**src/rtl/mc_pkg.sv**
```systemverilog
// Shared encodings for the multi-cycle control sequencer: states, opcodes,
// ALU functions, datapath select codes and fault causes.
package mc_pkg;

    typedef enum logic [2:0] {
        S_IF   = 3'b000,
        S_ID   = 3'b001,
        S_EXE  = 3'b010,
        S_MEM  = 3'b011,
        S_WB   = 3'b100,
        S_HALT = 3'b110,
        S_ERR  = 3'b111
    } state_t;

    typedef enum logic [1:0] {
        ERR_NONE    = 2'b00,
        ERR_IMEM    = 2'b01,
        ERR_DMEM    = 2'b10,
        ERR_ILLEGAL = 2'b11
    } err_code_t;

    localparam logic [5:0] OP_ADD  = 6'b000000;
    localparam logic [5:0] OP_SUB  = 6'b000001;
    localparam logic [5:0] OP_ADDI = 6'b000010;
    localparam logic [5:0] OP_OR   = 6'b010000;
    localparam logic [5:0] OP_AND  = 6'b010001;
    localparam logic [5:0] OP_ORI  = 6'b010010;
    localparam logic [5:0] OP_SLL  = 6'b011000;
    localparam logic [5:0] OP_SLTI = 6'b011100;
    localparam logic [5:0] OP_SW   = 6'b100110;
    localparam logic [5:0] OP_LW   = 6'b100111;
    localparam logic [5:0] OP_BEQ  = 6'b110000;
    localparam logic [5:0] OP_BNE  = 6'b110001;
    localparam logic [5:0] OP_BLTZ = 6'b110010;
    localparam logic [5:0] OP_J    = 6'b111000;
    localparam logic [5:0] OP_JR   = 6'b111001;
    localparam logic [5:0] OP_JAL  = 6'b111010;
    localparam logic [5:0] OP_HALT = 6'b111111;

    localparam logic [2:0] ALU_ADD = 3'b000;
    localparam logic [2:0] ALU_SUB = 3'b001;
    localparam logic [2:0] ALU_SLL = 3'b010;
    localparam logic [2:0] ALU_OR  = 3'b011;
    localparam logic [2:0] ALU_AND = 3'b100;
    localparam logic [2:0] ALU_SLT = 3'b101;

    localparam logic [1:0] PC_SEQ    = 2'b00;
    localparam logic [1:0] PC_BRANCH = 2'b01;
    localparam logic [1:0] PC_RS     = 2'b10;
    localparam logic [1:0] PC_JUMP   = 2'b11;

    localparam logic [1:0] RD_RA = 2'b00;
    localparam logic [1:0] RD_RT = 2'b01;
    localparam logic [1:0] RD_RD = 2'b10;

    function automatic logic is_legal(input logic [5:0] op);
        case (op)
            OP_ADD, OP_SUB, OP_ADDI, OP_OR, OP_AND, OP_ORI, OP_SLL, OP_SLTI,
            OP_SW, OP_LW, OP_BEQ, OP_BNE, OP_BLTZ, OP_J, OP_JR, OP_JAL,
            OP_HALT: return 1'b1;
            default: return 1'b0;
        endcase
    endfunction

    function automatic logic is_rtype(input logic [5:0] op);
        case (op)
            OP_ADD, OP_SUB, OP_OR, OP_AND, OP_SLL: return 1'b1;
            default:                               return 1'b0;
        endcase
    endfunction

    function automatic logic uses_imm(input logic [5:0] op);
        case (op)
            OP_ADDI, OP_ORI, OP_SLTI, OP_LW, OP_SW: return 1'b1;
            default:                                return 1'b0;
        endcase
    endfunction

    function automatic logic is_branch(input logic [5:0] op);
        case (op)
            OP_BEQ, OP_BNE, OP_BLTZ: return 1'b1;
            default:                 return 1'b0;
        endcase
    endfunction

    function automatic logic [2:0] alu_op_of(input logic [5:0] op);
        case (op)
            OP_SUB, OP_BEQ, OP_BNE, OP_BLTZ: return ALU_SUB;
            OP_SLL:                          return ALU_SLL;
            OP_OR, OP_ORI:                   return ALU_OR;
            OP_AND:                          return ALU_AND;
            OP_SLTI:                         return ALU_SLT;
            default:                         return ALU_ADD;
        endcase
    endfunction

endpackage

```
**src/rtl/mc_if.sv**
```systemverilog
// Controller <-> datapath bundle: decode inputs, memory handshakes, every
// datapath enable and the debug/status outputs.
interface mc_if #(parameter int CNT_W = 32);
    logic [5:0]       Opcode;
    logic             zero;
    logic             sign;
    logic             imem_ready;
    logic             dmem_ready;
    logic             PCWre;
    logic             IRWre;
    logic             RegWre;
    logic             ALUSrcA;
    logic             ALUSrcB;
    logic             ExtSel;
    logic             WrRegDSrc;
    logic             DBDataSrc;
    logic             nRD;
    logic             nWR;
    logic [1:0]       RegDst;
    logic [1:0]       PCSrc;
    logic [2:0]       ALUOp;
    logic             imem_req;
    logic [2:0]       state;
    logic             halted;
    logic             err;
    logic [1:0]       err_code;
    logic [CNT_W-1:0] retired;

    modport master (
        input  Opcode, zero, sign, imem_ready, dmem_ready,
        output PCWre, IRWre, RegWre, ALUSrcA, ALUSrcB, ExtSel, WrRegDSrc,
               DBDataSrc, nRD, nWR, RegDst, PCSrc, ALUOp, imem_req, state,
               halted, err, err_code, retired
    );

    modport slave (
        output Opcode, zero, sign, imem_ready, dmem_ready,
        input  PCWre, IRWre, RegWre, ALUSrcA, ALUSrcB, ExtSel, WrRegDSrc,
               DBDataSrc, nRD, nWR, RegDst, PCSrc, ALUOp, imem_req, state,
               halted, err, err_code, retired
    );
endinterface

```
**src/rtl/mc_wait_watchdog.sv**
```systemverilog
// Consecutive-wait counter for IF/MEM; saturates at WAIT_MAX and flags expiry.
module mc_wait_watchdog #(
    parameter int WAIT_MAX = 8
) (
    input  logic CLK,
    input  logic Reset,
    input  logic clr,
    input  logic inc,
    output logic expired
);
    localparam int CW = $clog2(WAIT_MAX + 1);

    logic [CW-1:0] cnt;

    assign expired = (cnt == CW'(WAIT_MAX));

    always_ff @(posedge CLK or negedge Reset) begin
        if (!Reset) begin
            cnt <= '0;
        end else if (clr) begin
            cnt <= '0;
        end else if (inc && !expired) begin
            cnt <= cnt + CW'(1);
        end
    end
endmodule

```
**src/rtl/mc_control_fsm.sv**
```systemverilog
// Multi-cycle IF/ID/EXE/MEM/WB sequencer with memory wait handshakes,
// wait watchdog, illegal-opcode trap, HALT and retired-instruction counter.
//
//   state | meaning
//   IF    | fetch: imem_req, IRWre when imem_ready
//   ID    | decode; jumps complete here
//   EXE   | ALU step; branches complete here
//   MEM   | data access held until dmem_ready; SW completes here
//   WB    | register write-back and PC+4
//   HALT  | stopped until Reset
//   ERR   | fault trapped (err/err_code) until Reset
module mc_control_fsm
    import mc_pkg::*;
#(
    parameter int HAS_WAIT = 1,
    parameter int WAIT_MAX = 8,
    parameter int CNT_W    = 32
) (
    input  logic CLK,
    input  logic Reset,
    mc_if.master bus
);
    state_t           state_q, state_d;
    err_code_t        err_code_q, err_code_d;
    logic             err_q;
    logic [CNT_W-1:0] retired_q;
    logic             imem_rdy, dmem_rdy;
    logic             wd_inc, wd_clr, wd_expired, fault;
    logic             taken, alu_phase;
    logic [5:0]       op;

    assign op       = bus.Opcode;
    assign imem_rdy = (HAS_WAIT != 0) ? bus.imem_ready : 1'b1;
    assign dmem_rdy = (HAS_WAIT != 0) ? bus.dmem_ready : 1'b1;

    // Ready wins over expiry: the counter only advances while not ready.
    assign wd_inc = ((state_q == S_IF) && !imem_rdy) || ((state_q == S_MEM) && !dmem_rdy);
    assign wd_clr = (state_d != state_q);
    assign fault  = wd_inc && wd_expired;

    assign taken = ((op == OP_BEQ) && bus.zero) || ((op == OP_BNE) && !bus.zero) ||
                   ((op == OP_BLTZ) && bus.sign);

    mc_wait_watchdog #(.WAIT_MAX(WAIT_MAX)) u_watchdog (
        .CLK     (CLK),
        .Reset   (Reset),
        .clr     (wd_clr),
        .inc     (wd_inc),
        .expired (wd_expired)
    );

    always_ff @(posedge CLK or negedge Reset) begin
        if (!Reset) begin
            state_q    <= S_IF;
            err_q      <= 1'b0;
            err_code_q <= ERR_NONE;
            retired_q  <= '0;
        end else begin
            state_q <= state_d;
            if ((state_d == S_ERR) && (state_q != S_ERR)) begin
                err_q      <= 1'b1;
                err_code_q <= err_code_d;
            end
            if (bus.PCWre) begin
                retired_q <= retired_q + CNT_W'(1);
            end
        end
    end

    always_comb begin
        state_d    = state_q;
        err_code_d = ERR_NONE;
        case (state_q)
            S_IF: begin
                if (imem_rdy) begin
                    state_d = S_ID;
                end else if (wd_expired) begin
                    state_d    = S_ERR;
                    err_code_d = ERR_IMEM;
                end
            end
            S_ID: begin
                if (op == OP_J || op == OP_JR || op == OP_JAL) begin
                    state_d = S_IF;
                end else if (op == OP_HALT) begin
                    state_d = S_HALT;
                end else if (is_legal(op)) begin
                    state_d = S_EXE;
                end else begin
                    state_d    = S_ERR;
                    err_code_d = ERR_ILLEGAL;
                end
            end
            S_EXE: begin
                if (is_branch(op))                    state_d = S_IF;
                else if (op == OP_LW || op == OP_SW)  state_d = S_MEM;
                else                                  state_d = S_WB;
            end
            S_MEM: begin
                if (dmem_rdy) begin
                    state_d = (op == OP_SW) ? S_IF : S_WB;
                end else if (wd_expired) begin
                    state_d    = S_ERR;
                    err_code_d = ERR_DMEM;
                end
            end
            S_WB:    state_d = S_IF;
            S_HALT:  state_d = S_HALT;
            S_ERR:   state_d = S_ERR;
            default: state_d = S_IF;
        endcase
    end

    assign alu_phase = (state_q == S_EXE) || (state_q == S_MEM) || (state_q == S_WB);

    // All enables are gated by Reset so a reset mid-access drops strobes at once.
    always_comb begin
        bus.PCWre     = 1'b0;
        bus.IRWre     = 1'b0;
        bus.RegWre    = 1'b0;
        bus.ALUSrcA   = 1'b0;
        bus.ALUSrcB   = 1'b0;
        bus.ExtSel    = 1'b0;
        bus.WrRegDSrc = 1'b0;
        bus.DBDataSrc = 1'b0;
        bus.nRD       = 1'b1;
        bus.nWR       = 1'b1;
        bus.RegDst    = RD_RA;
        bus.PCSrc     = PC_SEQ;
        bus.ALUOp     = ALU_ADD;
        bus.imem_req  = 1'b0;
        if (Reset) begin
            if (alu_phase) begin
                bus.ALUSrcA = (op == OP_SLL);
                bus.ALUSrcB = uses_imm(op);
                bus.ExtSel  = (op != OP_ORI);
                bus.ALUOp   = alu_op_of(op);
            end
            case (state_q)
                S_IF: begin
                    bus.imem_req = !fault;
                    bus.IRWre    = imem_rdy;
                end
                S_ID: begin
                    case (op)
                        OP_J: begin
                            bus.PCWre = 1'b1;
                            bus.PCSrc = PC_JUMP;
                        end
                        OP_JR: begin
                            bus.PCWre = 1'b1;
                            bus.PCSrc = PC_RS;
                        end
                        OP_JAL: begin
                            bus.PCWre     = 1'b1;
                            bus.PCSrc     = PC_JUMP;
                            bus.RegWre    = 1'b1;
                            bus.RegDst    = RD_RA;
                            bus.WrRegDSrc = 1'b0;
                        end
                        default: ;
                    endcase
                end
                S_EXE: begin
                    if (is_branch(op)) begin
                        bus.PCWre = 1'b1;
                        bus.PCSrc = taken ? PC_BRANCH : PC_SEQ;
                    end
                end
                S_MEM: begin
                    bus.nRD   = !((op == OP_LW) && !fault);
                    bus.nWR   = !((op == OP_SW) && !fault);
                    bus.PCWre = (op == OP_SW) && dmem_rdy;
                end
                S_WB: begin
                    bus.RegWre    = 1'b1;
                    bus.PCWre     = 1'b1;
                    bus.WrRegDSrc = 1'b1;
                    bus.DBDataSrc = (op == OP_LW);
                    bus.RegDst    = is_rtype(op) ? RD_RD : RD_RT;
                end
                default: ;
            endcase
        end
    end

    assign bus.state    = state_q;
    assign bus.halted   = (state_q == S_HALT);
    assign bus.err      = err_q;
    assign bus.err_code = err_code_q;
    assign bus.retired  = retired_q;
endmodule
```
**src/flat_wrapper.sv**
```systemverilog
// flat-port wrapper written by rule: the top's interface ports become plain ports
module mc_control_fsm_flat import mc_pkg::*;
#(
    parameter int HAS_WAIT = 1,
    parameter int WAIT_MAX = 8,
    parameter int CNT_W    = 32
)
  (CLK, Reset, bus_Opcode, bus_zero, bus_sign, bus_imem_ready, bus_dmem_ready, bus_PCWre, bus_IRWre, bus_RegWre, bus_ALUSrcA, bus_ALUSrcB, bus_ExtSel, bus_WrRegDSrc, bus_DBDataSrc, bus_nRD, bus_nWR, bus_RegDst, bus_PCSrc, bus_ALUOp, bus_imem_req, bus_state, bus_halted, bus_err, bus_err_code, bus_retired);
  mc_if #(.CNT_W(CNT_W)) bus_i ();
  input  logic CLK;
  input  logic Reset;
  input wire logic [$bits(bus_i.Opcode)-1:0] bus_Opcode;
  input wire logic [$bits(bus_i.zero)-1:0] bus_zero;
  input wire logic [$bits(bus_i.sign)-1:0] bus_sign;
  input wire logic [$bits(bus_i.imem_ready)-1:0] bus_imem_ready;
  input wire logic [$bits(bus_i.dmem_ready)-1:0] bus_dmem_ready;
  output wire logic [$bits(bus_i.PCWre)-1:0] bus_PCWre;
  output wire logic [$bits(bus_i.IRWre)-1:0] bus_IRWre;
  output wire logic [$bits(bus_i.RegWre)-1:0] bus_RegWre;
  output wire logic [$bits(bus_i.ALUSrcA)-1:0] bus_ALUSrcA;
  output wire logic [$bits(bus_i.ALUSrcB)-1:0] bus_ALUSrcB;
  output wire logic [$bits(bus_i.ExtSel)-1:0] bus_ExtSel;
  output wire logic [$bits(bus_i.WrRegDSrc)-1:0] bus_WrRegDSrc;
  output wire logic [$bits(bus_i.DBDataSrc)-1:0] bus_DBDataSrc;
  output wire logic [$bits(bus_i.nRD)-1:0] bus_nRD;
  output wire logic [$bits(bus_i.nWR)-1:0] bus_nWR;
  output wire logic [$bits(bus_i.RegDst)-1:0] bus_RegDst;
  output wire logic [$bits(bus_i.PCSrc)-1:0] bus_PCSrc;
  output wire logic [$bits(bus_i.ALUOp)-1:0] bus_ALUOp;
  output wire logic [$bits(bus_i.imem_req)-1:0] bus_imem_req;
  output wire logic [$bits(bus_i.state)-1:0] bus_state;
  output wire logic [$bits(bus_i.halted)-1:0] bus_halted;
  output wire logic [$bits(bus_i.err)-1:0] bus_err;
  output wire logic [$bits(bus_i.err_code)-1:0] bus_err_code;
  output wire logic [$bits(bus_i.retired)-1:0] bus_retired;
  assign bus_i.Opcode = bus_Opcode;
  assign bus_i.zero = bus_zero;
  assign bus_i.sign = bus_sign;
  assign bus_i.imem_ready = bus_imem_ready;
  assign bus_i.dmem_ready = bus_dmem_ready;
  assign bus_PCWre = bus_i.PCWre;
  assign bus_IRWre = bus_i.IRWre;
  assign bus_RegWre = bus_i.RegWre;
  assign bus_ALUSrcA = bus_i.ALUSrcA;
  assign bus_ALUSrcB = bus_i.ALUSrcB;
  assign bus_ExtSel = bus_i.ExtSel;
  assign bus_WrRegDSrc = bus_i.WrRegDSrc;
  assign bus_DBDataSrc = bus_i.DBDataSrc;
  assign bus_nRD = bus_i.nRD;
  assign bus_nWR = bus_i.nWR;
  assign bus_RegDst = bus_i.RegDst;
  assign bus_PCSrc = bus_i.PCSrc;
  assign bus_ALUOp = bus_i.ALUOp;
  assign bus_imem_req = bus_i.imem_req;
  assign bus_state = bus_i.state;
  assign bus_halted = bus_i.halted;
  assign bus_err = bus_i.err;
  assign bus_err_code = bus_i.err_code;
  assign bus_retired = bus_i.retired;
  mc_control_fsm #(.HAS_WAIT(HAS_WAIT), .WAIT_MAX(WAIT_MAX), .CNT_W(CNT_W)) u_core (.CLK(CLK), .Reset(Reset), .bus(bus_i));
endmodule
```
**config.mk**
```make
export PLATFORM = ihp-sg13g2
export DESIGN_NAME = mc_control_fsm_flat
export DESIGN_NICKNAME = d
export VERILOG_FILES = /design/src/rtl/mc_pkg.sv /design/src/rtl/mc_if.sv /design/src/rtl/mc_wait_watchdog.sv /design/src/rtl/mc_control_fsm.sv /design/src/flat_wrapper.sv
export SDC_FILE = /design/constraint.sdc
export NUM_CORES = 1
export LEC_CHECK = 0
export BUFFER_PORTS_ARGS = -buffer_cell sg13g2_buf_1
export CAP_MARGIN = 20
export CELL_PAD_IN_SITES_DETAIL_PLACEMENT = 1
export CELL_PAD_IN_SITES_GLOBAL_PLACEMENT = 1
export CORE_ASPECT_RATIO = 1.4
export CORE_MARGIN = 22
export CORE_UTILIZATION = 42
export CTS_CLUSTER_DIAMETER = 150
export DETAILED_ROUTE_END_ITERATION = 10
export HOLD_SLACK_MARGIN = 0.1
export PLACE_DENSITY = 0.79
export SLEW_MARGIN = 20
export SYNTH_ARGS = -nofsm -noshare
export SYNTH_HDL_FRONTEND = slang
export SYNTH_SLANG_ARGS = --single-unit
```
**constraint.sdc**
```tcl
create_clock -name CLK -period 1.9 [get_ports CLK]
set_input_delay 0.38 -clock CLK [delete_from_list [all_inputs] [get_ports CLK]]
set_output_delay 0.38 -clock CLK [all_outputs]
set_load 0.005 [all_outputs]
```
**ihp-sg13g2_excerpts/config.mk**
```make
# From ihp-sg13g2/config.mk (excerpt)
# A value set with ?= is a default, which the design's own settings replace.
export DONT_USE_CELLS += \
sg13g2_lgcp_1 \
sg13g2_sighold \
sg13g2_slgcp_1 \
sg13g2_dfrbp_2
export MIN_ROUTING_LAYER    ?= Metal2
export MAX_ROUTING_LAYER    ?= Metal5
```
**ihp-sg13g2_excerpts/tech.lef**
```lef
# From ihp-sg13g2/lef/sg13g2_tech.lef (excerpt)
LAYER Metal1
  TYPE ROUTING ;
  DIRECTION HORIZONTAL ;
  PITCH 0.42 ;
  WIDTH 0.16 ;
END Metal1
LAYER Metal2
  TYPE ROUTING ;
  DIRECTION VERTICAL ;
  PITCH 0.48 ;
  WIDTH 0.20 ;
END Metal2
LAYER Metal3
  TYPE ROUTING ;
  DIRECTION HORIZONTAL ;
  PITCH 0.42 ;
  WIDTH 0.20 ;
END Metal3
LAYER Metal4
  TYPE ROUTING ;
  DIRECTION VERTICAL ;
  PITCH 0.48 ;
  WIDTH 0.20 ;
END Metal4
LAYER Metal5
  TYPE ROUTING ;
  DIRECTION HORIZONTAL ;
  PITCH 0.42 ;
  WIDTH 0.20 ;
END Metal5
# From ihp-sg13g2/lef/sg13g2_stdcell.lef (excerpt)
SITE CoreSite
  CLASS CORE ;
  SIZE 0.48 BY 3.78 ;
END CoreSite
```
**ihp-sg13g2_excerpts/setRC.tcl**
```tcl
# From ihp-sg13g2/setRC.tcl (excerpt)
# Resistance in kohm and capacitance in pF, per um of wire. Final timing uses extracted values instead.
set_layer_rc -layer Metal2 -resistance 2.53519E-03 -capacitance 1.69121E-04
set_layer_rc -layer Metal3 -resistance 1.54329E-03 -capacitance 1.82832E-04
set_layer_rc -layer Metal4 -resistance 6.31424E-04 -capacitance 1.66454E-04
set_layer_rc -layer Metal5 -resistance 6.84051E-04 -capacitance 8.57431E-05
set_wire_rc -signal -resistance 2.07259E-03 -capacitance 1.73072E-04
set_wire_rc -clock -resistance 2.48603E-03 -capacitance 1.44812E-04
```
**ihp-sg13g2_excerpts/cells.lib**
```liberty
/* An excerpt, not the whole library; the values are those that the flow read. Cells: for some kinds
   of gate, the type with the most total area after synthesis (run 1). Some cells of the worst setup
   path after layout (run 1) are included. Delay tables are given for some arcs of that path, cut to
   the rows and columns near its slews and loads. Where several tables fit an arc's edges, the
   slowest sets its delay; tables that set no delay on this path are left out. Further tables are
   examples, with their first few index points only. Other cells, attributes and tables are omitted.
   */
/* ihp-sg13g2/lib/sg13g2_stdcell_typ_1p20V_25C.lib */
library (sg13g2_stdcell_typ_1p20V_25C) {
  delay_model : table_lookup;
  capacitive_load_unit (1,pf);
  leakage_power_unit : "1pW";
  time_unit : "1ns";
  voltage_unit : "1V";
  input_threshold_pct_fall : 50;
  input_threshold_pct_rise : 50;
  nom_temperature : 25;
  nom_voltage : 1.2;
  output_threshold_pct_fall : 50;
  output_threshold_pct_rise : 50;
  slew_lower_threshold_pct_fall : 20;
  slew_lower_threshold_pct_rise : 20;
  slew_upper_threshold_pct_fall : 80;
  slew_upper_threshold_pct_rise : 80;
  operating_conditions (sg13g2_stdcell_typ_1p20V_25C) {
    process : 1;
    temperature : 25;
    voltage : 1.2;
  }
  power_lut_template (POWER_7x7ds1) {
    variable_1 : input_transition_time;
    variable_2 : total_output_net_capacitance;
  }
  lu_table_template (TIMING_DELAY_7x7ds1) {
    variable_1 : input_net_transition;
    variable_2 : total_output_net_capacitance;
  }
  power_lut_template (passive_POWER_7x1ds1) {
    variable_1 : input_transition_time;
  }
  cell (sg13g2_a21oi_1) {
    area : 9.072;
    pin (Y) {
      direction : "output";
      function : "!((A1*A2)+B1)";
      max_capacitance : 0.3;
      timing () {
        related_pin : "A2";
        timing_sense : negative_unate;
        timing_type : combinational;
        cell_rise (TIMING_DELAY_7x7ds1) {
          index_1 ("0.0186, 0.0966, 0.174, 0.3294");
          index_2 ("0.001, 0.0234, 0.039");
          values ( \
            "0.0549455, 0.186451, 0.276798", \
            "0.0831245, 0.219637, 0.310125", \
            "0.100136, 0.247476, 0.338835", \
            "0.12236, 0.296557, 0.393826" \
          );
        }
      }
    }
    pin (A1) {
      direction : "input";
      capacitance : 0.00301392;
      rise_capacitance : 0.00298592;
      fall_capacitance : 0.00304192;
    }
    pin (A2) {
      direction : "input";
      capacitance : 0.00304949;
      rise_capacitance : 0.00309582;
      fall_capacitance : 0.00300316;
    }
    pin (B1) {
      direction : "input";
      capacitance : 0.00287829;
      rise_capacitance : 0.0029488;
      fall_capacitance : 0.00280779;
    }
  }
  cell (sg13g2_a221oi_1) {
    area : 14.5152;
    pin (Y) {
      direction : "output";
      function : "!((A1*A2)+(B1*B2)+C1)";
      max_capacitance : 0.3;
      timing () {
        related_pin : "A1";
        timing_sense : negative_unate;
        timing_type : combinational;
        when : "(A2 * !B1 * !B2 * !C1)";
        cell_fall (TIMING_DELAY_7x7ds1) {
          index_1 ("0.0186, 0.0966, 0.174");
          index_2 ("0.001, 0.0234");
          values ( \
            "0.0513112, 0.151401", \
            "0.0874307, 0.193523", \
            "0.111719, 0.232021" \
          );
        }
      }
    }
    pin (A1) {
      direction : "input";
      capacitance : 0.00296655;
      rise_capacitance : 0.00294125;
      fall_capacitance : 0.00299185;
    }
    pin (A2) {
      direction : "input";
      capacitance : 0.00300247;
      rise_capacitance : 0.00305076;
      fall_capacitance : 0.00295419;
    }
    pin (B1) {
      direction : "input";
      capacitance : 0.00292453;
      rise_capacitance : 0.00291621;
      fall_capacitance : 0.00293285;
    }
    pin (B2) {
      direction : "input";
      capacitance : 0.00302059;
      rise_capacitance : 0.00308525;
      fall_capacitance : 0.00295594;
    }
    pin (C1) {
      direction : "input";
      capacitance : 0.0028559;
      rise_capacitance : 0.00293337;
      fall_capacitance : 0.00277843;
    }
  }
  cell (sg13g2_buf_1) {
    area : 7.2576;
    pin (X) {
      direction : "output";
      function : "A";
      max_capacitance : 0.3;
      timing () {
        related_pin : "A";
        timing_sense : positive_unate;
        timing_type : combinational;
        cell_rise (TIMING_DELAY_7x7ds1) {
          index_1 ("0.0186, 0.0966, 0.174");
          index_2 ("0.001, 0.0234, 0.039");
          values ( \
            "0.0497009, 0.115315, 0.158891", \
            "0.0829743, 0.149228, 0.192875", \
            "0.103788, 0.170779, 0.214343" \
          );
        }
      }
    }
    pin (A) {
      direction : "input";
      capacitance : 0.00226339;
      rise_capacitance : 0.00229273;
      fall_capacitance : 0.00223405;
    }
  }
  cell (sg13g2_dfrbpq_1) {
    area : 48.9888;
    cell_leakage_power : 510.516;
    pin (Q) {
      direction : "output";
      function : "IQ";
      max_capacitance : 0.3;
    }
    pin (CLK) {
      direction : "input";
      capacitance : 0.00276968;
      rise_capacitance : 0.00296935;
      fall_capacitance : 0.00253673;
      internal_power () {
        rise_power (passive_POWER_7x1ds1) {
          index_1 ("0.0186, 0.0966, 0.174");
          values ( \
            "0.0110468, 0.0106605, 0.0106869" \
          );
        }
      }
    }
    pin (D) {
      direction : "input";
      capacitance : 0.00141962;
      rise_capacitance : 0.00140953;
      fall_capacitance : 0.00142972;
    }
    pin (RESET_B) {
      direction : "input";
      capacitance : 0.00508666;
      rise_capacitance : 0.00509659;
      fall_capacitance : 0.00507838;
    }
    ff (IQ,IQN) {
      clear : "RESET_B'";
      clocked_on : "CLK";
      next_state : "D";
    }
  }
  cell (sg13g2_nand3b_1) {
    area : 12.7008;
    pin (Y) {
      direction : "output";
      function : "!(!A_N*B*C)";
      max_capacitance : 0.3;
      timing () {
        related_pin : "B";
        timing_sense : negative_unate;
        timing_type : combinational;
        cell_fall (TIMING_DELAY_7x7ds1) {
          index_1 ("0.0966, 0.174, 0.3294");
          index_2 ("0.0234, 0.039");
          values ( \
            "0.225939, 0.319727", \
            "0.25704, 0.352557", \
            "0.31072, 0.413477" \
          );
        }
      }
    }
    pin (A_N) {
      direction : "input";
      capacitance : 0.00222256;
      rise_capacitance : 0.00225252;
      fall_capacitance : 0.00219259;
    }
    pin (B) {
      direction : "input";
      capacitance : 0.00297309;
      rise_capacitance : 0.00307879;
      fall_capacitance : 0.00286738;
    }
    pin (C) {
      direction : "input";
      capacitance : 0.00298984;
      rise_capacitance : 0.00311115;
      fall_capacitance : 0.00286853;
    }
  }
  cell (sg13g2_nand4_1) {
    area : 10.8864;
    cell_leakage_power : 91.5718;
    pin (Y) {
      direction : "output";
      function : "!(A*B*C*D)";
      max_capacitance : 0.3;
    }
    pin (A) {
      direction : "input";
      capacitance : 0.00287103;
      rise_capacitance : 0.00290247;
      fall_capacitance : 0.00283958;
    }
    pin (B) {
      direction : "input";
      capacitance : 0.00301034;
      rise_capacitance : 0.00310698;
      fall_capacitance : 0.00291369;
    }
    pin (C) {
      direction : "input";
      capacitance : 0.00302907;
      rise_capacitance : 0.00313842;
      fall_capacitance : 0.00291972;
    }
    pin (D) {
      direction : "input";
      capacitance : 0.00299934;
      rise_capacitance : 0.00312127;
      fall_capacitance : 0.00287742;
    }
  }
  cell (sg13g2_nor2_1) {
    area : 7.2576;
    cell_leakage_power : 82.9235;
    pin (Y) {
      direction : "output";
      function : "!(A+B)";
      max_capacitance : 0.3;
    }
    pin (A) {
      direction : "input";
      capacitance : 0.00304068;
      rise_capacitance : 0.00301218;
      fall_capacitance : 0.00306918;
    }
    pin (B) {
      direction : "input";
      capacitance : 0.00291906;
      rise_capacitance : 0.00299277;
      fall_capacitance : 0.00284534;
    }
  }
  cell (sg13g2_nor3_2) {
    area : 16.3296;
    pin (Y) {
      direction : "output";
      function : "!(A+B+C)";
      max_capacitance : 0.6;
      timing () {
        related_pin : "B";
        timing_sense : negative_unate;
        timing_type : combinational;
        cell_rise (TIMING_DELAY_7x7ds1) {
          index_1 ("0.174, 0.3294");
          index_2 ("0.001, 0.0468");
          values ( \
            "0.103805, 0.324675", \
            "0.121817, 0.374676" \
          );
        }
      }
    }
    pin (A) {
      direction : "input";
      capacitance : 0.00575969;
      rise_capacitance : 0.00569391;
      fall_capacitance : 0.00582547;
    }
    pin (B) {
      direction : "input";
      capacitance : 0.0057518;
      rise_capacitance : 0.00575015;
      fall_capacitance : 0.00575344;
    }
    pin (C) {
      direction : "input";
      capacitance : 0.00557185;
      rise_capacitance : 0.00574315;
      fall_capacitance : 0.00540054;
    }
  }
  cell (sg13g2_o21ai_1) {
    area : 9.072;
    cell_leakage_power : 126.64;
    pin (Y) {
      direction : "output";
      function : "!((A1+A2)*B1)";
      max_capacitance : 0.3;
    }
    pin (A1) {
      direction : "input";
      capacitance : 0.00337155;
      rise_capacitance : 0.00346418;
      fall_capacitance : 0.00327892;
    }
    pin (A2) {
      direction : "input";
      capacitance : 0.0033406;
      rise_capacitance : 0.00352754;
      fall_capacitance : 0.00315366;
    }
    pin (B1) {
      direction : "input";
      capacitance : 0.00320963;
      rise_capacitance : 0.00329962;
      fall_capacitance : 0.00311964;
    }
  }
  cell (sg13g2_xnor2_1) {
    area : 14.5152;
    cell_leakage_power : 194.767;
    pin (Y) {
      direction : "output";
      function : "!(A^B)";
      max_capacitance : 0.3;
      internal_power () {
        related_pin : "B";
        rise_power (POWER_7x7ds1) {
          index_1 ("0.0186, 0.0966, 0.174");
          index_2 ("0.001, 0.0234, 0.039");
          values ( \
            "0.00795466, 0.0079216, 0.00774113", \
            "0.00761747, 0.00777512, 0.00773681", \
            "0.00762305, 0.00778906, 0.00773407" \
          );
        }
      }
    }
    pin (A) {
      direction : "input";
      capacitance : 0.00562179;
      rise_capacitance : 0.00565498;
      fall_capacitance : 0.0055886;
    }
    pin (B) {
      direction : "input";
      capacitance : 0.00508831;
      rise_capacitance : 0.00510961;
      fall_capacitance : 0.00506701;
    }
  }
}
```
# Cells and area after synthesis (run 1), for the excerpt's cell types
synth_cell_usage:
  columns: ["cell", "n", "total_area_um2"]
  rows:
  - ["dfrbpq_1", 42, 2057.5]
  - ["xnor2_1", 29, 420.9]
  - ["nand4_1", 19, 206.8]
  - ["nor2_1", 23, 166.9]
  - ["o21ai_1", 18, 163.3]
  - ["a21oi_1", 16, 145.2]
  - ["nor3_2", 3, 49.0]
  - ["a221oi_1", 3, 43.5]
  - ["buf_1", 6, 43.5]
  - ["nand3b_1", 3, 38.1]
  - ["other types (21)", 140, 1333.4]
  - ["total", 302, 4668.3]

# Slew, load and delay along the final worst setup path (run 1)
# Extracted parasitics: loads include the wires, and delays are computed at the effective capacitance, not at the whole load.
layout_launch:
  path_kind: "input port to output port"
  input_arrival_ns: 0.3800
layout_arcs:
  columns: ["cell", "arc", "edges", "input_wire_delay_ns", "input_slew_ns", "output_load_pF", "arc_delay_ns", "out_arrival_ns"]
  rows:
  - ["buf_1", "A->X", "rise->rise", 0.0000, 0.0001, 0.0339, 0.1362, 0.5163]
  - ["nand3b_1", "B->Y", "rise->fall", 0.0003, 0.1434, 0.0244, 0.2508, 0.7674]
  - ["nor3_2", "B->Y", "fall->rise", 0.0004, 0.2249, 0.0083, 0.1467, 0.9145]
  - ["a221oi_1", "A1->Y", "rise->fall", 0.0000, 0.1079, 0.0190, 0.1778, 1.0924]
  - ["a21oi_1", "A2->Y", "fall->rise", 0.0002, 0.1554, 0.0141, 0.1806, 1.2732]
  - ["buf_1", "A->X", "rise->rise", 0.0003, 0.1472, 0.0089, 0.1200, 1.3935]
layout_capture:
  t_arrival_ns: 1.3936
  required_time_ns: 1.5200
  setup_slack_ns: 0.1264

==> flow_metrics.py, run 1 <==
metrics = {
    "worst_hold_path": {
        "min_path_type": "register to register",
        "min_from": "u_core.bus.retired[9]$_DFFE_PN0P_",
    },
    "worst_setup_path": {
        "worstPathArrival_ps": 1390,
        "endpoint_kind": "output port",
        "cp_max_fo": 8,
        "worstSetupPathType": "input pin to output port",
        "worstPathRequired_ps": 1520,
        "crit_path_start_kind": "input pin",
        "r2r_start": "u_core.bus.state[0]$_DFF_PN0_",
        "cp-startpoint": "bus_Opcode[4]",
    },
    "floorplan": {
        "core_um2": 10700,
        "fp.dieH_um": 169,
        "fp.dieW_um": 133,
        "io_pins": 69,
        "dieArea_um2": 22500,
        "num_tap_cells": 0,
        "rows": 32,
        "start_util_pct": 43.5,
    },
    "drt": {
        "avgViaCountPerCell": 6.25,
        "route.detailed.drc": 0,
        "routedWlPerCell_um": 28.1,
        "wl_metal4_um": 329,
        "drt_first_pass_iters": 4,
        "num_vias": 2513,
        "metal2_length_um": 6510,
        "first_iter_violations": 154,
        "finalWirelength_um": 11300,
        "route.metal3.wl_um": 4470,
        "ant_nets": 0,
    },
    "final_layout": {
        "antenna_cells": 0,
        "area_growth_pct": 16.5,
        "fin_util_pct": 50.6,
        "stdcell_area_um2": 5440,
        "drive_above_1_share_pct": 5.72,
        "nNetsFinal": 410,
        "fillers": 796,
    },
    "pwr": {
        "leakage_nw": 308,
        "ir_drop_uv": 2190,
        "p_total_w": 0.00240,
        "power_density_nw_per_um2": 441,
    },
    "clocking": {
        "cts_buffer_depth": 2,
        "cts_inserted_buffers": 9,
        "cts_root_buffer": "buf_4",
        "cts_resized": 0,
        "cts.sinks": 42,
        "htree_levels": 3,
        "cts_setup_buffers": 0,
        "insertion_delay_ps": 230,
        "cts.clk_slew.worst_paths_ps": 40,
        "cts_hold_buf": 0,
        "cts_tree": "done",
    },
    "sta": {
        "drv_fanout": 0,
        "setup_total_negative_slack_ps": 0,
        "fmax_mhz": 564,
        "period_minus_slack_ps": 1770,
        "drv_slew": 0,
        "tightest_slew_ps": 328,
        "rsz0062_at_grt": "false",
        "clock_skew_ps": 4.23,
        "finalHoldViolCount": 0,
        "min_period_over_period_pct": 93.3,
        "setup-violations-final": 0,
        "slew_headroom_pct": 86.9,
    },
    "global_route": {
        "grt_pass1_vias": 2557,
        "grt_max_degree": 9,
        "antenna_found_initial": 0,
        "grt_pass1_wl_um": 17700,
        "track_usage_pct": 6.99,
        "grt_overflow": 0,
    },
    "flow_run": {
        "drv_cap": 0,
    },
    "yosys": {
        "ys_seq_elements": 42,
        "avgSynthCellArea_um2": 15.5,
        "synthFlopType": "dfrbpq_1",
        "syn_inst": 302,
        "syn_area_um2": 4670,
        "synth_nets": 314,
        "ys_seq_area_share_pct": 44.1,
        "synth_cell_types": 31,
        "ys_warn_count": 1,
    },
    "place": {
        "place_area_um2": 5270,
        "io_buffer_count": 68,
        "gp_congestion": 0.543,
        "dp.final_hpwl_um": 9370,
    },
    "run_status": {
        "status": "finished clean",
    },
}
worst max-delay path, stage by stage:
cell      delay [ps]
buf_1            140
nand3b_1         250
nor3_2           150
a221oi_1         180
a21oi_1          180
buf_1            120
metal layers:
layer   part of all wire [%]  global-route usage, %  vias to the layer above
Metal5                     0                      0                        -
Metal4                   2.9                      0                        0
Metal3                    40                   9.86                       55
Metal2                    58                   19.2                     1161
Metal1                     -                      -                     1297
cells in the mapped netlist, types with 3 or more instances:
cell      instances  area share, %
dfrbpq_1         42             44
xnor2_1          29            9.0
nand2_1          27            4.2
nor2_1           23            3.6
nand4_1          19            4.4
o21ai_1          18            3.5
nand3_1          17            3.3
a21oi_1          16            3.1
nor3_1           15            2.9
and2_1           11            2.1
inv_1            11            1.3
nand2b_1         10            1.9
and4_1            8            2.5
nor2b_1           8            1.6
buf_1             6           0.93
a22oi_1           5            1.2
nor4_1            5            1.2
and3_1            4            1.1
or2_1             4           0.78
xor2_1            4            1.2
a221oi_1          3           0.93
nand3b_1          3           0.82
nor3_2            3            1.0
cell type report:
type | count | area, um2 | share of cell area (%)
sequential | 42 | 2060 | 37.8
clock buffer | 9 | 131 | 2.40
clock inverter | 6 | 32.7 | 0.601
inverter | 12 | 67.1 | 1.23
timing repair buffer | 96 | 729 | 13.4
multi-input combinational | 237 | 2420 | 44.5
through the flow:
| step | setup WS (ps) | cells | hold slack (ps) |
|---|---|---|---|
| 6_report | 126 | 402 | 292 |
| 5_1_grt | 11.2 | 402 | 312 |
| 4_1_cts | 121 | 402 | 295 |
| 3_5_place_dp | 84.7 | 387 | 283 |
| 3_3_place_gp | 153 | 387 | 268 |
| 2_1_floorplan | 392 | 302 | 267 |
state kept, by name, indices dropped and copies added, names as in the netlist:
| signal | cells |
|---|---|
| u_core.bus.err | 1 |
| u_core.bus.err_code | 2 |
| u_core.bus.retired | 32 |
| u_core.bus.state | 3 |
| u_core.u_watchdog.cnt | 4 |
cells by family after synthesis:
kind of cell,synth area share [%]
compound gates,9.60
xor+xnor,10.3
buf+inv,4.08
flops,44.1
simple gates,32.0
cells in the final DEF, fill, tap and decap left out, types with 2 or more instances in the layout:
| cell type | n |
|---|---|
| nand2b_1 | 10 |
| nor2b_1 | 8 |
| nor4_1 | 5 |
| nand4_1 | 19 |
| nand3b_1 | 3 |
| a221oi_1 | 3 |
| xnor2_1 | 29 |
| xor2_1 | 4 |
| buf_2 | 5 |
| buf_1 | 89 |
| buf_4 | 10 |
| nand3_1 | 17 |
| and2_1 | 11 |
| and3_1 | 4 |
| a22oi_1 | 5 |
| nor3_2 | 3 |
| a21oi_1 | 16 |
| dfrbpq_1 | 42 |
| inv_1 | 17 |
| nor2_1 | 23 |
| or2_1 | 4 |
| and4_1 | 8 |
| nor3_1 | 15 |
| o21ai_1 | 18 |
| a21oi_2 | 2 |
| nand2_1 | 27 |
power by group:
group / internal (W) / switching, W
registers: 0.00132 / 0.0000865
logic: 0.000224 / 0.000388
clock network: 0.000183 / 0.000198
final timing paths:
kind                                                            to  slack [ps]  cells past startpoint
max in group asynchronous       u_core.bus.retired[18]$_DFFE_PN0P_         570                      5
worst max register to register  u_core.bus.retired[21]$_DFFE_PN0P_         330                      7
min in group asynchronous        u_core.bus.retired[3]$_DFFE_PN0P_         520                      1
worst min-delay path             u_core.bus.retired[9]$_DFFE_PN0P_         290                      1
worst max-delay path                                     bus_PCWre         130                      6
worst min register to register   u_core.bus.retired[9]$_DFFE_PN0P_         290                      1
(Power assumes the default switching activity.)
==> run 2, diff against run 1 <==
--- a/config.mk
+++ b/config.mk
@@ -9,7 +9,7 @@
 export CAP_MARGIN = 20
 export CELL_PAD_IN_SITES_DETAIL_PLACEMENT = 1
 export CELL_PAD_IN_SITES_GLOBAL_PLACEMENT = 1
-export CORE_ASPECT_RATIO = 1.4
+export CORE_ASPECT_RATIO = 2
 export CORE_MARGIN = 22
 export CORE_UTILIZATION = 42
 export CTS_CLUSTER_DIAMETER = 150
==> flow_metrics.py, run 2 (synthesis results as in run 1) <==
metrics = {
    "run_status": {
        "status": "finished clean",
    },
    "drt": {
        "avgViaCountPerCell": 6.29,
        "drt_first_pass_iters": 4,
        "finalWirelength_um": 12100,
        "first_iter_violations": 181,
        "num_vias": 2586,
        "ant_nets": 0,
        "routedWlPerCell_um": 29.4,
        "route.detailed.drc": 0,
    },
    "global_route": {
        "top_usage_layer": "Metal2",
        "gr-usage-metal4_pct": 0.339,
        "grt_overflow": 0,
        "use_metal2_pct": 23.5,
        "track_usage_pct": 7.46,
        "antenna_found_initial": 0,
        "grt_pass1_wl_um": 18400,
        "grt_max_degree": 9,
        "grt_pass1_vias": 2517,
        "use_metal3_pct": 8.22,
    },
    "clocking": {
        "insertion_delay_ps": 170,
        "cts_hold_buf": 0,
        "cts_inserted_buffers": 9,
        "cts_tree": "done",
        "cts_setup_buffers": 0,
        "htree_levels": 3,
        "cts.sinks": 42,
        "cts_root_buffer": "buf_8",
        "cts.clk_slew.worst_paths_ps": 30,
        "cts_buffer_depth": 2,
        "cts_resized": 0,
    },
    "final_layout": {
        "final_common_cell": "buf_1",
        "nNetsFinal": 419,
        "antenna_cells": 0,
        "layout_common_cells": "buf_1 (103), dfrbpq_1 (42), xnor2_1 (29), nand2_1 (27), nor2_1 (23)",
        "area_growth_pct": 19.1,
        "stdcell_count": 411,
        "largest_reg_flops": 32,
        "stdcell_area_um2": 5560,
        "drive_above_1_share_pct": 4.38,
    },
    "sta": {
        "min_period_over_period_pct": 91.9,
        "whs_ps": 281,
        "period_minus_slack_ps": 1750,
        "rsz0062_at_grt": "false",
        "drv_slew": 0,
        "clock_skew_ps": 3.33,
        "slew_headroom_pct": 84.6,
        "setup_total_negative_slack_ps": 0,
        "finalHoldViolCount": 0,
        "fmax_mhz": 573,
        "setup-violations-final": 0,
        "tightest_slew_ps": 387,
        "drv_fanout": 0,
    },
    "floorplan": {
        "io_pins": 69,
        "start_util_pct": 42.6,
        "num_tap_cells": 0,
        "rows": 39,
        "fp.dieW_um": 119,
        "fp.dieH_um": 193,
        "core_um2": 11000,
        "dieArea_um2": 22900,
    },
    "worst_setup_path": {
        "rr_worst_depth": 8,
        "r2r_slack_ps": 320,
        "cpPeakStageDelay_ps": 280,
        "worstSetupPathType": "input pin to output port",
        "worstPathArrival_ps": 1370,
        "cp_slowest_cell": "nand3b_1",
        "cp_cell_sequence": "buf_1 -> nand3b_1 -> nor3_2 -> a221oi_1 -> a21oi_1 -> buf_1",
        "cpLargestDelayFamily": "simple AND/OR/NAND/NOR gates",
        "cp_max_fo": 4,
        "cp_num_buf_inv": 2,
        "r2r_end": "u_core.bus.retired[25]$_DFFE_PN0P_",
        "r2r_start": "u_core.bus.state[1]$_DFF_PN0_",
        "cp-startpoint": "bus_Opcode[4]",
        "endpoint_kind": "output port",
        "worstSetupEndpoint": "bus_PCWre",
        "cpMostUsedCell": "buf_1",
        "crit_path_start_kind": "input pin",
        "worstPathRequired_ps": 1520,
        "cp_num_cells": 6,
    },
    "place": {
        "place_area_um2": 5320,
        "gp_congestion": 0.521,
        "dp.final_hpwl_um": 10200,
        "place_inst": 396,
        "io_buffer_count": 68,
    },
    "pwr": {
        "ir_drop_uv": 4390,
        "power.share.sequential_pct": 53.3,
        "combPwrFrac_pct": 24.3,
        "p_total_w": 0.00263,
        "power_density_nw_per_um2": 474,
        "leakage_nw": 315,
        "intPower_w": 0.00191,
        "clockPowerShare_pct": 22.4,
        "switchingPower_w": 0.000722,
        "p_sw_share_pct": 27.4,
    },
    "worst_hold_path": {
        "min_path_type": "register to register",
        "min_from": "u_core.bus.retired[31]$_DFFE_PN0P_",
    },
    "flow_run": {
        "drv_cap": 0,
    },
}
## run 2: cell types whose count changed in the layout (fill, tap and decap cells not counted)
cell   delta
buf_1    +14
buf_4     -9
buf_8     +8
buf_2     -4
## run 2: worst min-delay path by stage
stage,slack [ps],cells after the start,end
2_1_floorplan,270,2,u_core.bus.err$_DFFE_PN0P_
3_3_place_gp,270,1,u_core.bus.retired[31]$_DFFE_PN0P_
3_5_place_dp,280,1,u_core.bus.retired[31]$_DFFE_PN0P_
4_1_cts,290,1,u_core.bus.retired[31]$_DFFE_PN0P_
5_1_grt,290,1,u_core.bus.retired[31]$_DFFE_PN0P_
6_report,280,1,u_core.bus.retired[31]$_DFFE_PN0P_
## run 2: routing by layer
layer   part of all wire [%]  vias to the layer above  wire [um]
Metal1                     -                     1311          -
Metal4                   6.2                        0        749
Metal2                    60                     1195       7240
Metal3                    34                       80       4090
Metal5                     0                        -          0
## run 2: final cells by class
type,count,area [um2]
inverters,12,67.1
clock buffers,9,212
repair buffers,105,771
fillers,838,5410
clock inverters,6,32.7
multi-input cells,237,2420
flip-flops and latches,42,2060
## run 2: power by group through the flow
stage               combinational [W]  sequential, W  clock, W
finish                       0.000641        0.00140  0.000589
global route                 0.000712        0.00141  0.000634
CTS                          0.000645        0.00141  0.000603
detailed placement           0.000642        0.00142         0
global placement             0.000632        0.00141         0
floorplan                    0.000389        0.00139         0
## run 2: metrics by stage
stage	utilization (%)	setup slack, ps
after global placement	48.5	113
after global routing	50.7	73.5
final	50.7	153
after CTS	50.7	174
after detailed placement	48.5	51.5
after floorplan	-	392
==> run 3, diff against run 2 <==
--- a/config.mk
+++ b/config.mk
@@ -5,13 +5,14 @@
 export SDC_FILE = /design/constraint.sdc
 export NUM_CORES = 1
 export LEC_CHECK = 0
+export ABC_AREA = 1
 export BUFFER_PORTS_ARGS = -buffer_cell sg13g2_buf_1
 export CAP_MARGIN = 20
 export CELL_PAD_IN_SITES_DETAIL_PLACEMENT = 1
 export CELL_PAD_IN_SITES_GLOBAL_PLACEMENT = 1
 export CORE_ASPECT_RATIO = 2
 export CORE_MARGIN = 22
-export CORE_UTILIZATION = 42
+export CORE_UTILIZATION = 41
 export CTS_CLUSTER_DIAMETER = 150
 export DETAILED_ROUTE_END_ITERATION = 10
 export HOLD_SLACK_MARGIN = 0.1
==> flow_metrics.py, run 3 <==
metrics = {
    "final_layout": {
        "nNetsFinal": 447,
        "drive_above_1_share_pct": 11.4,
        "area_growth_pct": 31.7,
        "antenna_cells": 0,
        "layout_common_cells": "buf_1 (123), inv_1 (55), dfrbpq_1 (40), nand2_1 (32), nor2_1 (24)",
        "final_common_cell": "buf_1",
        "stdcell_area_um2": 5630,
        "fin_util_pct": 54.5,
        "fillers": 784,
        "largest_reg_flops": 32,
    },
    "clocking": {
        "cts_root_buffer": "buf_8",
        "cts.sinks": 42,
        "cts.clk_slew.worst_paths_ps": 30,
        "insertion_delay_ps": 170,
        "cts_hold_buf": 0,
        "cts_tree": "done",
        "cts_buffer_depth": 2,
        "cts_inserted_buffers": 9,
        "htree_levels": 3,
    },
    "sta": {
        "tightest_slew_ps": 317,
        "fmax_mhz": 542,
        "setup-violations-final": 0,
        "min_period_over_period_pct": 97.0,
        "drv_slew": 0,
        "slew_headroom_pct": 87.3,
        "whs_ps": 281,
        "clock_skew_ps": 4.31,
        "period_minus_slack_ps": 1840,
        "finalHoldViolCount": 0,
        "drv_fanout": 0,
        "setup_total_negative_slack_ps": 0,
    },
    "yosys": {
        "syn_inst": 292,
        "ys_seq_area_share_pct": 48.1,
        "avgSynthCellArea_um2": 14.6,
        "ys_warn_count": 1,
        "ys_seq_elements": 42,
        "synth_cell_types": 27,
        "synthTopCellsByCount": "inv_1 (50), dfrbpq_1 (42), nand2_1 (37)",
        "synth_most_common_cell": "inv_1",
        "synth_top_cell_area_share_pct": 48.1,
        "synth_area_leader_cell": "dfrbpq_1",
        "synthFlopType": "dfrbpq_1",
        "synth_nets": 304,
        "syn_area_um2": 4270,
        "synth.area.top_cells": "dfrbpq_1 (48%), xnor2_1 (7.1%), inv_1 (6.4%)",
    },
    "worst_setup_path": {
        "worstPathRequired_ps": 1950,
        "cp_slowest_cell": "nand4_1",
        "cpMostUsedCell": "nand4_1",
        "worstPathArrival_ps": 1890,
        "worstSetupPathType": "input pin to register",
        "cp_cell_sequence": "buf_4 -> inv_8 -> nor2b_2 -> nand3_1 -> nor2b_1 -> nor2_2 -> nand2_2 -> nand4_1 -> nor3_2 -> nand4_1 -> nor3_2 -> buf_2 -> buf_8 -> nand4_1 -> a21oi_1",
        "crit_path_start_kind": "input pin",
        "cp_max_fo": 4,
        "cpPeakStageDelay_ps": 160,
        "endpoint_kind": "register",
    },
    "floorplan": {
        "io_pins": 69,
        "fp.dieW_um": 116,
        "start_util_pct": 41.3,
        "fp.dieH_um": 188,
        "num_tap_cells": 0,
        "rows": 38,
        "dieArea_um2": 21900,
        "core_um2": 10300,
    },
    "global_route": {
        "antenna_found_initial": 0,
        "top_usage_layer": "Metal2",
        "use_metal2_pct": 22.0,
        "grt_max_degree": 9,
        "track_usage_pct": 7.33,
        "grt_overflow": 0,
        "grt_pass1_wl_um": 17300,
        "gr-usage-metal4_pct": 0.828,
        "grt_pass1_vias": 2420,
        "use_metal3_pct": 8.52,
    },
    "drt": {
        "finalWirelength_um": 11600,
        "route.detailed.drc": 0,
        "ant_nets": 0,
        "first_iter_violations": 123,
        "num_vias": 2532,
        "drt_first_pass_iters": 4,
        "routedWlPerCell_um": 26.4,
        "avgViaCountPerCell": 5.77,
    },
    "pwr": {
        "power_density_nw_per_um2": 447,
        "ir_drop_uv": 4520,
        "p_total_w": 0.00252,
        "leakage_nw": 271,
    },
    "place": {
        "dp.final_hpwl_um": 9860,
        "io_buffer_count": 68,
        "place_area_um2": 5190,
        "gp_congestion": 0.551,
    },
    "run_status": {
        "status": "finished clean",
    },
    "worst_hold_path": {
        "min_path_type": "register to register",
    },
    "flow_run": {
        "drv_cap": 0,
    },
}
run 3: cell types whose count changed after synthesis, moves of 4 or more:
cell	delta
a21oi_1	+4
and2_1	-9
and4_1	-8
buf_1	-6
inv_1	+39
nand2_1	+10
nand2b_1	-7
nand3_1	-9
nand4_1	-6
nor2_1	+8
nor3_1	+6
o21ai_1	-13
xnor2_1	-8
run 3: timing repair:
item,in CTS,in global routing
setup buffers,0,6
pin swaps,0,10
gates cloned,0,0
endpoints found under the hold margin,0,0
setup endpoints to repair,2,13
resized for setup,2,26
run 3: final timing paths:
kind,start,endpoint,slack [ps],cells past startpoint
max reg2reg,u_core.bus.state[2]$_DFF_PN0_,u_core.bus.retired[26]$_DFFE_PN0P_,100,13
max,bus_Opcode[2],u_core.bus.retired[26]$_DFFE_PN0P_,60,15
min reg2reg,u_core.bus.retired[31]$_DFFE_PN0P_,u_core.bus.retired[31]$_DFFE_PN0P_,280,1
min in group asynchronous,Reset,u_core.bus.retired[8]$_DFFE_PN0P_,560,2
min,u_core.bus.retired[31]$_DFFE_PN0P_,u_core.bus.retired[31]$_DFFE_PN0P_,280,1
max in group asynchronous,Reset,u_core.bus.retired[17]$_DFFE_PN0P_,540,5
run 3: power breakdown:
part / internal, W / switching, W / total (W)
clock network: 0.000357 / 0.000229 / 0.000586
logic: 0.000211 / 0.000323 / 0.000535
registers: 0.00133 / 0.0000686 / 0.00140
run 3: critical path: cells and delay by family:
family / cells / cell delay, ps
AO/OA/AOI/OAI: 1 / 90
buffers and inverters: 4 / 310
AND/OR/NAND/NOR: 10 / 1110
run 3: final cells by class:
type	instances	area, um2	area share, %
flip-flops and latches	42	2060	36.6
multi-input cells	195	1950	34.7
repair buffers	133	1060	18.8
inverters	54	314	5.57
clock buffers	9	212	3.77
clock inverters	6	32.7	0.580
run 3: cells by family (layout without fill, tap and decap cells):
group | count (synthesis) | after routing | synth area share (%)
flops | 42 | 42 | 48.1
xor+xnor | 27 | 27 | 9.17
simple gates | 139 | 139 | 28.6
buf+inv | 55 | 202 | 7.60
compound gates | 29 | 29 | 6.49
run 3: per-stage QoR:
stage / std cells / setup slack (ps)
after floorplan: 292 / -86.2
after global placement: 418 / -17.4
after detailed placement: 418 / -177
after CTS: 433 / 8.06
after global routing: 439 / -46.8
final: 439 / 56.7
run 3: layer usage:
| metal | vias up | wire length [um] | part of all wire [%] |
|---|---|---|---|
| Metal1 | 1284 | - | - |
| Metal2 | 1165 | 6950 | 60 |
| Metal4 | 2 | 636 | 5.5 |
| Metal3 | 81 | 4030 | 35 |
| Metal5 | - | 1 | 0.0086 |
